--- config.mk ---
export PLATFORM = asap7
export DESIGN_NAME = conv_sequencer
export DESIGN_NICKNAME = d
export VERILOG_FILES = /design/src/rtl/conv_sequencer.sv
export SDC_FILE = /design/constraint.sdc
export NUM_CORES = 1
export LEC_CHECK = 0
export BUFFER_PORTS_ARGS = -buffer_cell BUFx3_ASAP7_75t_R
export CORE_MARGIN = 1
export CORE_UTILIZATION = 36
export CORNER = WC
export DETAILED_ROUTE_END_ITERATION = 8
export GPL_TIMING_DRIVEN = 0
export HOLD_SLACK_MARGIN = 3.0
export PLACE_DENSITY = 0.57
export REMOVE_ABC_BUFFERS = 1
export SYNTH_ARGS = -nofsm -noshare
export SYNTH_HDL_FRONTEND = slang
export SYNTH_SLANG_ARGS = --single-unit
--- constraint.sdc ---
# times in ps, capacitances in fF
create_clock -name clk -period 5020 [get_ports clk]
set_input_delay 502 -clock clk [delete_from_list [all_inputs] [get_ports clk]]
set_output_delay 502 -clock clk [all_outputs]
set_load 5 [all_outputs]
--- src/rtl/conv_sequencer.sv ---
// Time-multiplexed FIR filter: one shared 12x12 multiplier walks DEPTH taps per sample,
// with a double-buffered coefficient bank so kernels can be reloaded without glitching output.
module conv_sequencer #(
    parameter int DEPTH = 8,   // power of two, 2..64
    parameter int SHIFT = 11
) (
    input  logic                     clk,
    input  logic                     reset_n,
    input  logic [11:0]              sample_in,
    input  logic                     sample_valid,
    input  logic                     toggle_en,
    input  logic                     kernel_wr_en,
    input  logic [$clog2(DEPTH)-1:0] kernel_wr_addr,
    input  logic [11:0]              kernel_wr_data,
    input  logic                     kernel_commit,
    output logic [11:0]              sample_out,
    output logic                     out_valid,
    output logic                     busy,
    output logic                     overrun
);

    localparam int IDX_W = $clog2(DEPTH);
    localparam int ACC_W = 24 + IDX_W;

    typedef enum logic [1:0] {
        IDLE,
        MAC,
        DONE
    } state_t;

    state_t state;
    state_t state_next;

    logic [11:0]      history [DEPTH];
    logic [11:0]      shadow  [DEPTH];
    logic [11:0]      active  [DEPTH];
    logic [IDX_W-1:0] idx;
    logic [ACC_W-1:0] acc;
    logic             enabled;
    logic             commit_pending;

    logic             accept;
    logic             copy_now;
    logic [23:0]      product;
    logic [ACC_W-1:0] acc_shifted;
    logic [11:0]      filtered;

    // A sample is only taken in IDLE; anything arriving later is dropped.
    assign accept   = (state == IDLE) && sample_valid;
    assign copy_now = (state == IDLE) && (kernel_commit || commit_pending);
    assign busy     = (state != IDLE);

    assign product     = history[idx] * active[idx];
    assign acc_shifted = acc >> SHIFT;
    assign filtered    = (acc_shifted > ACC_W'(4095)) ? 12'hFFF : acc_shifted[11:0];

    // NOTE: every signal driven in always_comb gets a default first, so no path leaves it
    // unassigned and no latch is inferred.
    always_comb begin
        state_next = state;
        case (state)
            IDLE:    if (sample_valid) state_next = MAC;
            MAC:     if (idx == IDX_W'(DEPTH - 1)) state_next = DONE;
            DONE:    state_next = IDLE;
            default: state_next = IDLE;
        endcase
    end

    // NOTE: sequential state uses non-blocking assignments so every register samples the
    // pre-edge values of its neighbours, which the history shift and bank copy rely on.
    always_ff @(posedge clk or negedge reset_n) begin
        if (!reset_n) begin
            state <= IDLE;
        end else begin
            state <= state_next;
        end
    end

    // NOTE: the arrays are plain flops, so resetting them is legal here and gives a defined
    // (all-zero) kernel and history straight out of reset.
    always_ff @(posedge clk or negedge reset_n) begin
        if (!reset_n) begin
            for (int i = 0; i < DEPTH; i++) history[i] <= '0;
        end else if (accept) begin
            history[0] <= sample_in;
            for (int i = 1; i < DEPTH; i++) history[i] <= history[i-1];
        end
    end

    always_ff @(posedge clk or negedge reset_n) begin
        if (!reset_n) begin
            for (int i = 0; i < DEPTH; i++) shadow[i] <= '0;
        end else if (kernel_wr_en) begin
            shadow[kernel_wr_addr] <= kernel_wr_data;
        end
    end

    // Copy only in IDLE so the kernel stays frozen for the whole MAC/DONE pass.
    always_ff @(posedge clk or negedge reset_n) begin
        if (!reset_n) begin
            for (int i = 0; i < DEPTH; i++) active[i] <= '0;
        end else if (copy_now) begin
            active <= shadow;
        end
    end

    // Commits landing mid-computation collapse into one deferred copy.
    always_ff @(posedge clk or negedge reset_n) begin
        if (!reset_n) begin
            commit_pending <= 1'b0;
        end else if (state == IDLE) begin
            commit_pending <= 1'b0;
        end else if (kernel_commit) begin
            commit_pending <= 1'b1;
        end
    end

    always_ff @(posedge clk or negedge reset_n) begin
        if (!reset_n) begin
            idx <= '0;
            acc <= '0;
        end else if (accept) begin
            idx <= '0;
            acc <= '0;
        end else if (state == MAC) begin
            acc <= acc + ACC_W'(product);
            idx <= idx + IDX_W'(1);
        end
    end

    always_ff @(posedge clk or negedge reset_n) begin
        if (!reset_n) begin
            enabled <= 1'b0;
        end else if (toggle_en) begin
            enabled <= ~enabled;
        end
    end

    always_ff @(posedge clk or negedge reset_n) begin
        if (!reset_n) begin
            sample_out <= '0;
            out_valid  <= 1'b0;
            overrun    <= 1'b0;
        end else begin
            out_valid <= (state == DONE);
            overrun   <= sample_valid && (state != IDLE);
            if (state == DONE) begin
                sample_out <= enabled ? filtered : history[0];
            end
        end
    end

endmodule

==> impl_metrics.yaml, run 1 <==
synthesis:
  synth_common_cells: "DFFASRHQNx1_ASAP7_75t_R, AND2x2_ASAP7_75t_R, INVx1_ASAP7_75t_R, NAND2x1_ASAP7_75t_R, AO21x1_ASAP7_75t_R"
  synth_ff_type: "DFFASRHQNx1_ASAP7_75t_R"
  postSynth.asyncResetShare_pct: 100.0
  post-synth-top-area-fraction_pct: 40.14
  syn_avg_cell_area_um2: 0.1407
  synth-compound-area-share_pct: 19.55
  yosysWarnings: 1
  synthMostInstantiatedCell: "DFFASRHQNx1_ASAP7_75t_R"
  synth_top_area_cell: "DFFASRHQNx1_ASAP7_75t_R"
  synth-seq-cells: 336
  synth_comb_area_leader: "simple AND/OR/NAND/NOR gates"
  mappedNetlistArea_um2: 317.3
  netlist-cell-type-count: 45
  post_synthesis_simple_gate_area_fraction_pct: 20.90
  synth_seq_area_share_pct: 40.14
  syn-instance-count: 2255
  post_synth_fa_ha_maj_area_fraction_pct: 8.220
  synth_xor_area_share_pct: 4.246
  top_cells_by_area_synth: "DFFASRHQNx1_ASAP7_75t_R, FAx1_ASAP7_75t_R, AND2x2_ASAP7_75t_R"
timing:
  timing_max_transition_violations_final: 0
  final-setup-viol-count: 0
  max_slew.worst_pin.slew_ps: 269.2
  min_period_ps: 1884
  timing.clock.skew_ps: 17.65
  aggregate_negative_setup_slack_ps: 0
  timing_hold_violations_final: 0
  finalCritPeriodShare_pct: 37.53
  maxClockFrequency_ghz: 0.5308
  rsz_0062_raised_after_global_routing: "no"
  timing.max_slew.rel_slack_pct: 15.88
global_routing:
  globalRoute.totalOverflow: 0
  first_global_vias: 19540
  grt_max_degree: 90
  first_pass_grt_wire_length_um: 10480
  grt_usage_pct: 7.965
run:
  drv.max_cap_violation_count: 0
final_layout:
  antennaDiodeCount: 0
  drive_gt1_share_pct: 30.40
  utilization_pct: 41.00
  area_growth_syn_to_layout_pct: 12.74
  num-nets-final: 2759
setup_path:
  worst-endpoint-required_ps: 5120
  worst_path_largest_cell_delay_ps: 218
  crit_path_frequent_cell: "BUFx6f_ASAP7_75t_R"
  timing.critical_path.fanout_max: 51
  worst_setup_path_start_kind: "flip-flop"
  endpoint_kind: "flip-flop"
  critPathArrivalTime_ps: 1984
  crit_slowest_cell: "FAx1_ASAP7_75t_R"
  setup.worst_path.class: "flip-flop to flip-flop"
floorplan:
  floorplan.initialDensity_pct: 36.37
  die_area_um2: 1004
  placeableCoreArea_um2: 872.5
  width_of_the_die_um: 31.69
  floorplan.io_pins: 48
  placementRows: 109
  dieHeight_um: 31.69
clock_network:
  clock_tree.buffer_depth: 3
  clkSinkCount: 336
  post_cts_resized: 0
  clock_latency_ps: 139
  cts.htree.levels: 1
  cts_setup_buffers: 0
  path_clk_slew_ps: 24
  num_cts_buffers: 21
  cell_at_the_root_of_the_clock_tree: "BUFx8_ASAP7_75t_R"
  post_cts_hold_buffer_count: 0
  cts_tree: "done"
routing:
  initialDrtViolationCount: 445
  postRouteWirelength_um: 6568
  wirelength_m2_um: 2655
  route.m4.wl_um: 376
  highest_layer: "M5"
  wl_per_cell_um: 2.264
  detail_route.drc_violations: 0
  via_count: 20410
  post_drt_antenna_nets: 0
  routed_wl_m3_um: 3404
  route.detailed.vias_per_inst: 7.036
  first_pass_iters: 4
placed_design:
  io_buffer_count: 47
  place.detailed.hpwl_um: 4918
  globalplace.congestion: 0.5652
status:
  run_status: "finished, final reports clean"
min_path:
  worstHoldPathType: "flip-flop to flip-flop"
[state kept, by name, summed over array words and instances, names as in the netlist]
register        flops
acc                27
state               2
idx                 3
overrun             1
enabled             1
out_valid           1
history            96
active             96
commit_pending      1
sample_out         12
shadow             96
[kinds of logic (layout without fill, tap and decap cells)]
group | count (synthesis) | after routing
other | 1 | 336
DFF | 336 | 336
xor gates and xnor gates | 84 | 84
AOI/OAI and AO/OA | 568 | 568
adders and majority gates | 136 | 136
and+or+nand+nor | 743 | 743
buffers and inverters | 387 | 425
[metrics by stage]
step	cells	area [um^2]	setup slack [ps]	hold slack (ps)
2_1_floorplan	2442	320.5	2901	78.42
3_3_place_gp	2762	332.6	2302	81.25
3_5_place_dp	2863	349.2	3158	81.92
4_1_cts	2901	357.7	3148	81.63
5_1_grt	2901	357.7	3053	83.91
6_report	2901	357.7	3136	81.34
[routing by layer]
metal | global-route usage, % | vias up
M1 | - | 7435
M2 | 19.12 | 12090
M3 | 17.25 | 793
M4 | 1.163 | 89
M5 | 1.040 | 0
M6 | 0 | 0
M7 | 0 | -
[layout make-up]
cell class | instances | area, um^2
fillers | 4296 | 514.7
multi-input cells | 1531 | 167.9
flip-flops and latches | 336 | 127.4
repair buffers | 148 | 20.76
tie cells | 336 | 14.70
inverters | 239 | 10.53
well taps | 273 | 7.961
clock buffers | 31 | 7.596
clock inverters | 7 | 0.9331
[worst max-delay path, delay by kind of cell, from the launching register on]
| kind | cells | cell delay, ps |
|---|---|---|
| AND/OR/NAND/NOR | 7 | 370 |
| AO/OA/AOI/OAI | 9 | 454 |
| flip-flops | 1 | 115 |
| XOR/XNOR | 1 | 49 |
| buffers and inverters | 9 | 365 |
| adder cells (fa/ha/maj) | 4 | 451 |
[final timing paths]
kind	from	slack, ps	cells after the start	end
max in group asynchronous	reset_n	4362	3	active[4]
worst min-delay path	sample_out[0]	81	1	sample_out[0]
worst max-delay path	idx[0]	3136	30	acc[23]
min in group asynchronous	reset_n	374	1	history[87]
worst max register to register	idx[0]	3136	30	acc[23]
worst min register to register	sample_out[0]	81	1	sample_out[0]
[cell usage in the layout (no fill, tap or decap), drive strengths merged, types with 5 or more instances in the layout]
cell type and n:
AOI21 96, AND2 250, AO21 161, NAND3 5, DFFASRHQN 336, AND3 28
AND4 13, OR2 24, OR3 50, TIEHI 336, INV 245, FA 113
BUF 179, OAI22 9, OAI21 47, XNOR2 53, AO221 13, OR4 8
AO211 7, AO32 9, NOR3 5, OA211 72, XOR2 31, MAJ 23
NOR2 117, OA21 136, NAND2 238
Power of run 1 is not shown: default switching activity piles up to over one toggle a cycle in this logic, so the estimate is an artifact.
==> run 2, diff against run 1 <==
ABC_AREA = 1   (was unset)
clock period = 1880 ps   (was 5020 ps; I/O delays follow)
==> run 2 against run 1 <==
Compared with the run above:
- final cell count up 6.3%
- wire length fell by 3.1%
- utilization shrank 0.16 points
- global-route usage fell by 0.34 points
- clock-buffer cell count is the same
- setup slack got worse by 3000 ps
- first-iteration DRC count fell by 2.2%
- fmax up 6.0%
- sequential cell count stayed put
- die area up 1.3%
- critical endpoint is now acc[26]
- highest routed layer unchanged
==> impl_metrics.yaml, run 2 <==
status:
  run_status: "finished, final reports clean"
synthesis:
  syn-instance-count: 2436
  top_cells_by_area_synth: "DFFASRHQNx1_ASAP7_75t_R, NOR2x1_ASAP7_75t_R, AO21x1_ASAP7_75t_R"
  synth_top_area_cell: "DFFASRHQNx1_ASAP7_75t_R"
  synth_seq_area_share_pct: 39.58
  syn_avg_cell_area_um2: 0.1321
  netlist-cell-type-count: 39
  synth_common_cells: "INVx1_ASAP7_75t_R, NOR2x1_ASAP7_75t_R, AO21x1_ASAP7_75t_R"
  postSynth.asyncResetShare_pct: 100.0
  post-synth-top-area-fraction_pct: 39.58
  yosysWarnings: 1
  mappedNetlistArea_um2: 321.8
  synth_ff_type: "DFFASRHQNx1_ASAP7_75t_R"
  synthMostInstantiatedCell: "INVx1_ASAP7_75t_R"
  synth-seq-cells: 336
timing:
  timing.clock.skew_ps: 13.79
  final-setup-viol-count: 0
  max_slew.worst_pin.slew_ps: 263.6
  setup_ws_ps: 102.2
  finalCritPeriodShare_pct: 94.56
  maxClockFrequency_ghz: 0.5625
  timing_hold_violations_final: 0
  rsz_0062_raised_after_global_routing: "no"
  timing.max_slew.rel_slack_pct: 17.64
  min_period_ps: 1778
  timing_max_transition_violations_final: 0
  aggregate_negative_setup_slack_ps: 0
clock_network:
  path_clk_slew_ps: 24
  cts.htree.levels: 1
  post_cts_hold_buffer_count: 0
  cell_at_the_root_of_the_clock_tree: "BUFx8_ASAP7_75t_R"
  clkSinkCount: 336
  clock_tree.buffer_depth: 3
  post_cts_resized: 0
  cts_setup_buffers: 0
  cts_tree: "done"
  num_cts_buffers: 21
  clock_latency_ps: 135
final_layout:
  final_common_cell: "INVx1_ASAP7_75t_R"
  area_growth_syn_to_layout_pct: 12.55
  antennaDiodeCount: 0
  top_regs: "active (96), history (96), shadow (96)"
  num-nets-final: 2941
  area.sequential_um2: 127.4
  finished_layout_cell_area_um2: 362.2
  drive_gt1_share_pct: 17.55
  most-common-layout-cells: "INVx1_ASAP7_75t_R, NOR2x1_ASAP7_75t_R, AO21x1_ASAP7_75t_R"
  multiInputGateArea_um2: 165.2
  fill_cells: 4323
placed_design:
  io_buffer_count: 47
  place_ws_ps: 91.78
  place.detailed.hpwl_um: 4836
  globalplace.congestion: 0.5528
  detailed_place.area_um2: 353.7
setup_path:
  worst_setup_path_start_kind: "flip-flop"
  critPathArrivalTime_ps: 1881
  crit_path_frequent_cell: "FAx1_ASAP7_75t_R"
  crit_slowest_cell: "FAx1_ASAP7_75t_R"
  timing.critical_path.fanout_max: 25
  worst-endpoint-required_ps: 1983
  worst_path_largest_cell_delay_ps: 126
  setup.worst_path.class: "flip-flop to flip-flop"
  endpoint_kind: "flip-flop"
floorplan:
  width_of_the_die_um: 31.90
  floorplan.io_pins: 48
  floorplan.initialDensity_pct: 36.29
  die_area_um2: 1018
  placeableCoreArea_um2: 886.9
  placementRows: 110
  dieHeight_um: 31.90
routing:
  wl_per_cell_um: 2.063
  postRouteWirelength_um: 6363
  via_count: 20500
  detail_route.drc_violations: 0
  first_pass_iters: 4
  initialDrtViolationCount: 435
  post_drt_antenna_nets: 0
  route.detailed.vias_per_inst: 6.645
global_routing:
  globalRoute.totalOverflow: 0
  first_pass_grt_wire_length_um: 10130
  grt_max_degree: 88
  grt_usage_pct: 7.629
  first_global_vias: 19440
run:
  drv.max_cap_violation_count: 0
min_path:
  worstHoldPathType: "primary input to async pin"
## run 2: layer usage
metal,wire [um],GRT usage [%],vias to the layer above
M2,2587,18.75,11900
M4,406,1.062,87
M7,0,0,-
M1,-,-,7751
M5,157,1.268,0
M6,0,0,0
M3,3212,16.04,759
## run 2: worst max-delay path: cells and delay by family (launching register included)
family / cells / cell delay [ps]
AOI/OAI and AO/OA: 4 / 207
adders and majority gates: 5 / 547
buffers and inverters: 11 / 442
xor gates and xnor gates: 1 / 80
DFF: 1 / 112
and+or+nand+nor: 10 / 326
## run 2: path summary, 6_finish.rpt
check	cells after the start	endpoint	slack (ps)	from
setup reg to reg	31	acc[26]	102	idx[0]
hold reg to reg	1	sample_out[5]	84	sample_out[5]
setup / recovery	31	acc[26]	102	idx[0]
max in group asynchronous	4	history[72]	1562	reset_n
hold / removal	1	shadow[81]	47	reset_n
min in group clk	2	history[86]	81	sample_in[2]
## run 2: cell type report
type	instances	share of cell area (%)
tie cells	336	4.057
inverters	401	4.886
flip-flops and latches	336	35.16
multi-input cells	1558	45.62
clock inverters	6	0.1650
repair buffers	141	5.708
well taps	276	2.222
clock buffers	31	2.182
## run 2: kinds of logic (layout without fill, tap and decap cells)
logic type | after synthesis | after routing | share of synthesized area [%]
AOI/OAI and AO/OA | 687 | 687 | 21.67
xor gates and xnor gates | 64 | 64 | 3.189
adders and majority gates | 115 | 115 | 7.249
buffers and inverters | 541 | 579 | 9.070
DFF | 336 | 336 | 39.58
other | 1 | 336 | 0.01359
and+or+nand+nor | 692 | 692 | 19.23
## run 2: through the flow
| step | util [%] | hold slack [ps] | cells |
|---|---|---|---|
| 2_1_floorplan | - | 80.01 | 2631 |
| 3_3_place_gp | 38.01 | 82.96 | 2954 |
| 3_5_place_dp | 39.88 | 83.93 | 3048 |
| 4_1_cts | 40.84 | 52.34 | 3085 |
| 5_1_grt | 40.84 | 44.05 | 3085 |
| 6_report | 40.84 | 47.38 | 3085 |
Power of run 2 is left out for the same reason.
==> run 3, diff against run 2 <==
ABC_AREA = 0   (was 1)
==> run 3 against run 2 <==
Compared with the run above:
- sequential share of layout area increased by 0.42 points
- worst hold slack improved by 12 ps
- setup slack got worse by 7.5 ps
- clock-buffer cell count unchanged
- highest routed layer unchanged
- via count decreased by 0.25%
- first-iteration DRC count increased by 11%
- wire length increased by 3.1%
==> impl_metrics.yaml, run 3 (same netlist as run 1, synthesis figures left out) <==
global_routing:
  grt_max_degree: 90
  groute.layer.m4.usage_pct: 1.163
  globalRoutem2Util_pct: 19.12
  globalRoute.totalOverflow: 0
  first_pass_grt_wire_length_um: 10480
  grt-busiest-layer: "M2"
  routing_usage_on_m3_pct: 17.25
  first_global_vias: 19540
  grt_usage_pct: 7.965
timing:
  rsz_0062_raised_after_global_routing: "no"
  min_period_ps: 1785
  timing.max_slew.rel_slack_pct: 21.93
  final-setup-viol-count: 0
  max_slew.worst_pin.slew_ps: 249.8
  maxClockFrequency_ghz: 0.5601
  timing_hold_violations_final: 0
  setup_ws_ps: 94.72
  timing_max_transition_violations_final: 0
  finalCritPeriodShare_pct: 94.96
  timing.clock.skew_ps: 16.34
min_path:
  worstHoldPathType: "primary input to async pin"
final_layout:
  drive_gt1_share_pct: 30.49
  antennaDiodeCount: 0
  fill_cells: 4292
  area_growth_syn_to_layout_pct: 12.81
  area.sequential_um2: 127.4
  top_regs: "active (96), history (96), shadow (96)"
  num-nets-final: 2761
  multiInputGateArea_um2: 168.0
  most-common-layout-cells: "DFFASRHQNx1_ASAP7_75t_R, TIEHIx1_ASAP7_75t_R, AND2x2_ASAP7_75t_R"
floorplan:
  die_area_um2: 1004
  placeableCoreArea_um2: 872.5
  width_of_the_die_um: 31.69
  placementRows: 109
  floorplan.io_pins: 48
  dieHeight_um: 31.69
  floorplan.initialDensity_pct: 36.37
routing:
  route.m4.wl_um: 374
  wirelength_m2_um: 2644
  wl_per_cell_um: 2.259
  post_drt_antenna_nets: 0
  first_pass_iters: 4
  initialDrtViolationCount: 481
  detail_route.drc_violations: 0
  routed_wl_m3_um: 3408
  via_count: 20450
  route.detailed.vias_per_inst: 7.044
  postRouteWirelength_um: 6559
placed_design:
  place_ws_ps: 17.58
  place.detailed.hpwl_um: 4918
  io_buffer_count: 47
  globalplace.congestion: 0.5652
clock_network:
  cts.htree.levels: 1
  post_cts_hold_buffer_count: 0
  num_cts_buffers: 21
  clock_latency_ps: 138
  path_clk_slew_ps: 24
  clkSinkCount: 336
  clock_tree.buffer_depth: 3
  cell_at_the_root_of_the_clock_tree: "BUFx8_ASAP7_75t_R"
  cts_tree: "done"
status:
  run_status: "finished, final reports clean"
setup_path:
  worst_setup_path_start_kind: "flip-flop"
  setup.worst_path.class: "flip-flop to flip-flop"
  reg2reg_slack_ps: 95
  r2r_cells: 30
  reg2reg_capture_point: "acc[23]"
  crit_slowest_cell: "DFFASRHQNx1_ASAP7_75t_R"
  timing.critical_path.fanout_max: 51
  crit_path_frequent_cell: "BUFx6f_ASAP7_75t_R"
  endpoint_kind: "flip-flop"
  r2r_start: "idx[0]"
  critPathArrivalTime_ps: 1886
  worst-endpoint-required_ps: 1981
  worst_path_largest_cell_delay_ps: 117
run:
  drv.max_cap_violation_count: 0
-- run 3: cell count changes in the layout (fill, tap and decap cells not counted), moves of 21 or more --
cell                 previous run  this run
NAND2x1_ASAP7_75t_R           130       235
OR3x1_ASAP7_75t_R               7        48
OAI21x1_ASAP7_75t_R            81        47
OA21x2_ASAP7_75t_R             99       136
INVx1_ASAP7_75t_R             396       236
XNOR2x2_ASAP7_75t_R            12        53
NOR2x1_ASAP7_75t_R            384       117
AO21x1_ASAP7_75t_R            362       160
XOR2x2_ASAP7_75t_R             52        31
MAJx2_ASAP7_75t_R               2        23
OA211x2_ASAP7_75t_R             0        72
AND2x2_ASAP7_75t_R            124       250
-- run 3: worst max-delay path: cells and delay by family, from the launching register on --
kind,cells,cell delay [ps]
compound gates,9,497
buf+inv,9,343
fa+ha+maj,3,207
simple gates,8,495
flops,1,117
xor+xnor,1,49
-- run 3: worst max-delay path by stage --
stage / from / end / slack (ps) / depth (start not counted)
floorplan: idx[0] / acc[23] / -239 / 25
global placement: idx[0] / acc[23] / -838 / 25
detailed placement: idx[0] / acc[23] / 18 / 30
CTS: idx[0] / acc[23] / 8 / 30
global route: idx[0] / acc[23] / 18 / 30
finish: idx[0] / acc[23] / 95 / 30
-- run 3: cell type report --
type,count,area share (%)
tap,273,2.224
clock buffer,31,2.122
inverter,239,2.945
tie,336,4.106
timing repair buffer,150,5.841
multi-input combinational,1531,46.92
clock inverter,7,0.2607
sequential,336,35.58
-- run 3: what timing repair did --
item | in CTS | in global routing
endpoints found under the hold margin | 0 | 0
setup endpoints to repair | 0 | 11
resized for setup | 0 | 2
setup buffers | 0 | 2
-- run 3: routing by layer --
layer  part of all wire [%]  vias to the layer above
M7                        0                        -
M6                        0                        0
M5                      2.0                        0
M4                      5.7                       86
M3                       52                      784
M2                       40                    12140
M1                        -                     7438
-- run 3: metrics by stage --
step	std cells	cell area, um^2	hold WS (ps)	TNS (ps)	util, %
2_1_floorplan	2442	320.5	78.42	-3233	-
3_3_place_gp	2762	332.6	81.25	-16111	38.12
3_5_place_dp	2863	349.2	81.92	0	40.03
4_1_cts	2901	357.7	57.77	0	41.00
5_1_grt	2903	358.0	53.37	0	41.03
6_report	2903	358.0	59.05	0	41.03
Power of run 3 is left out for the same reason.
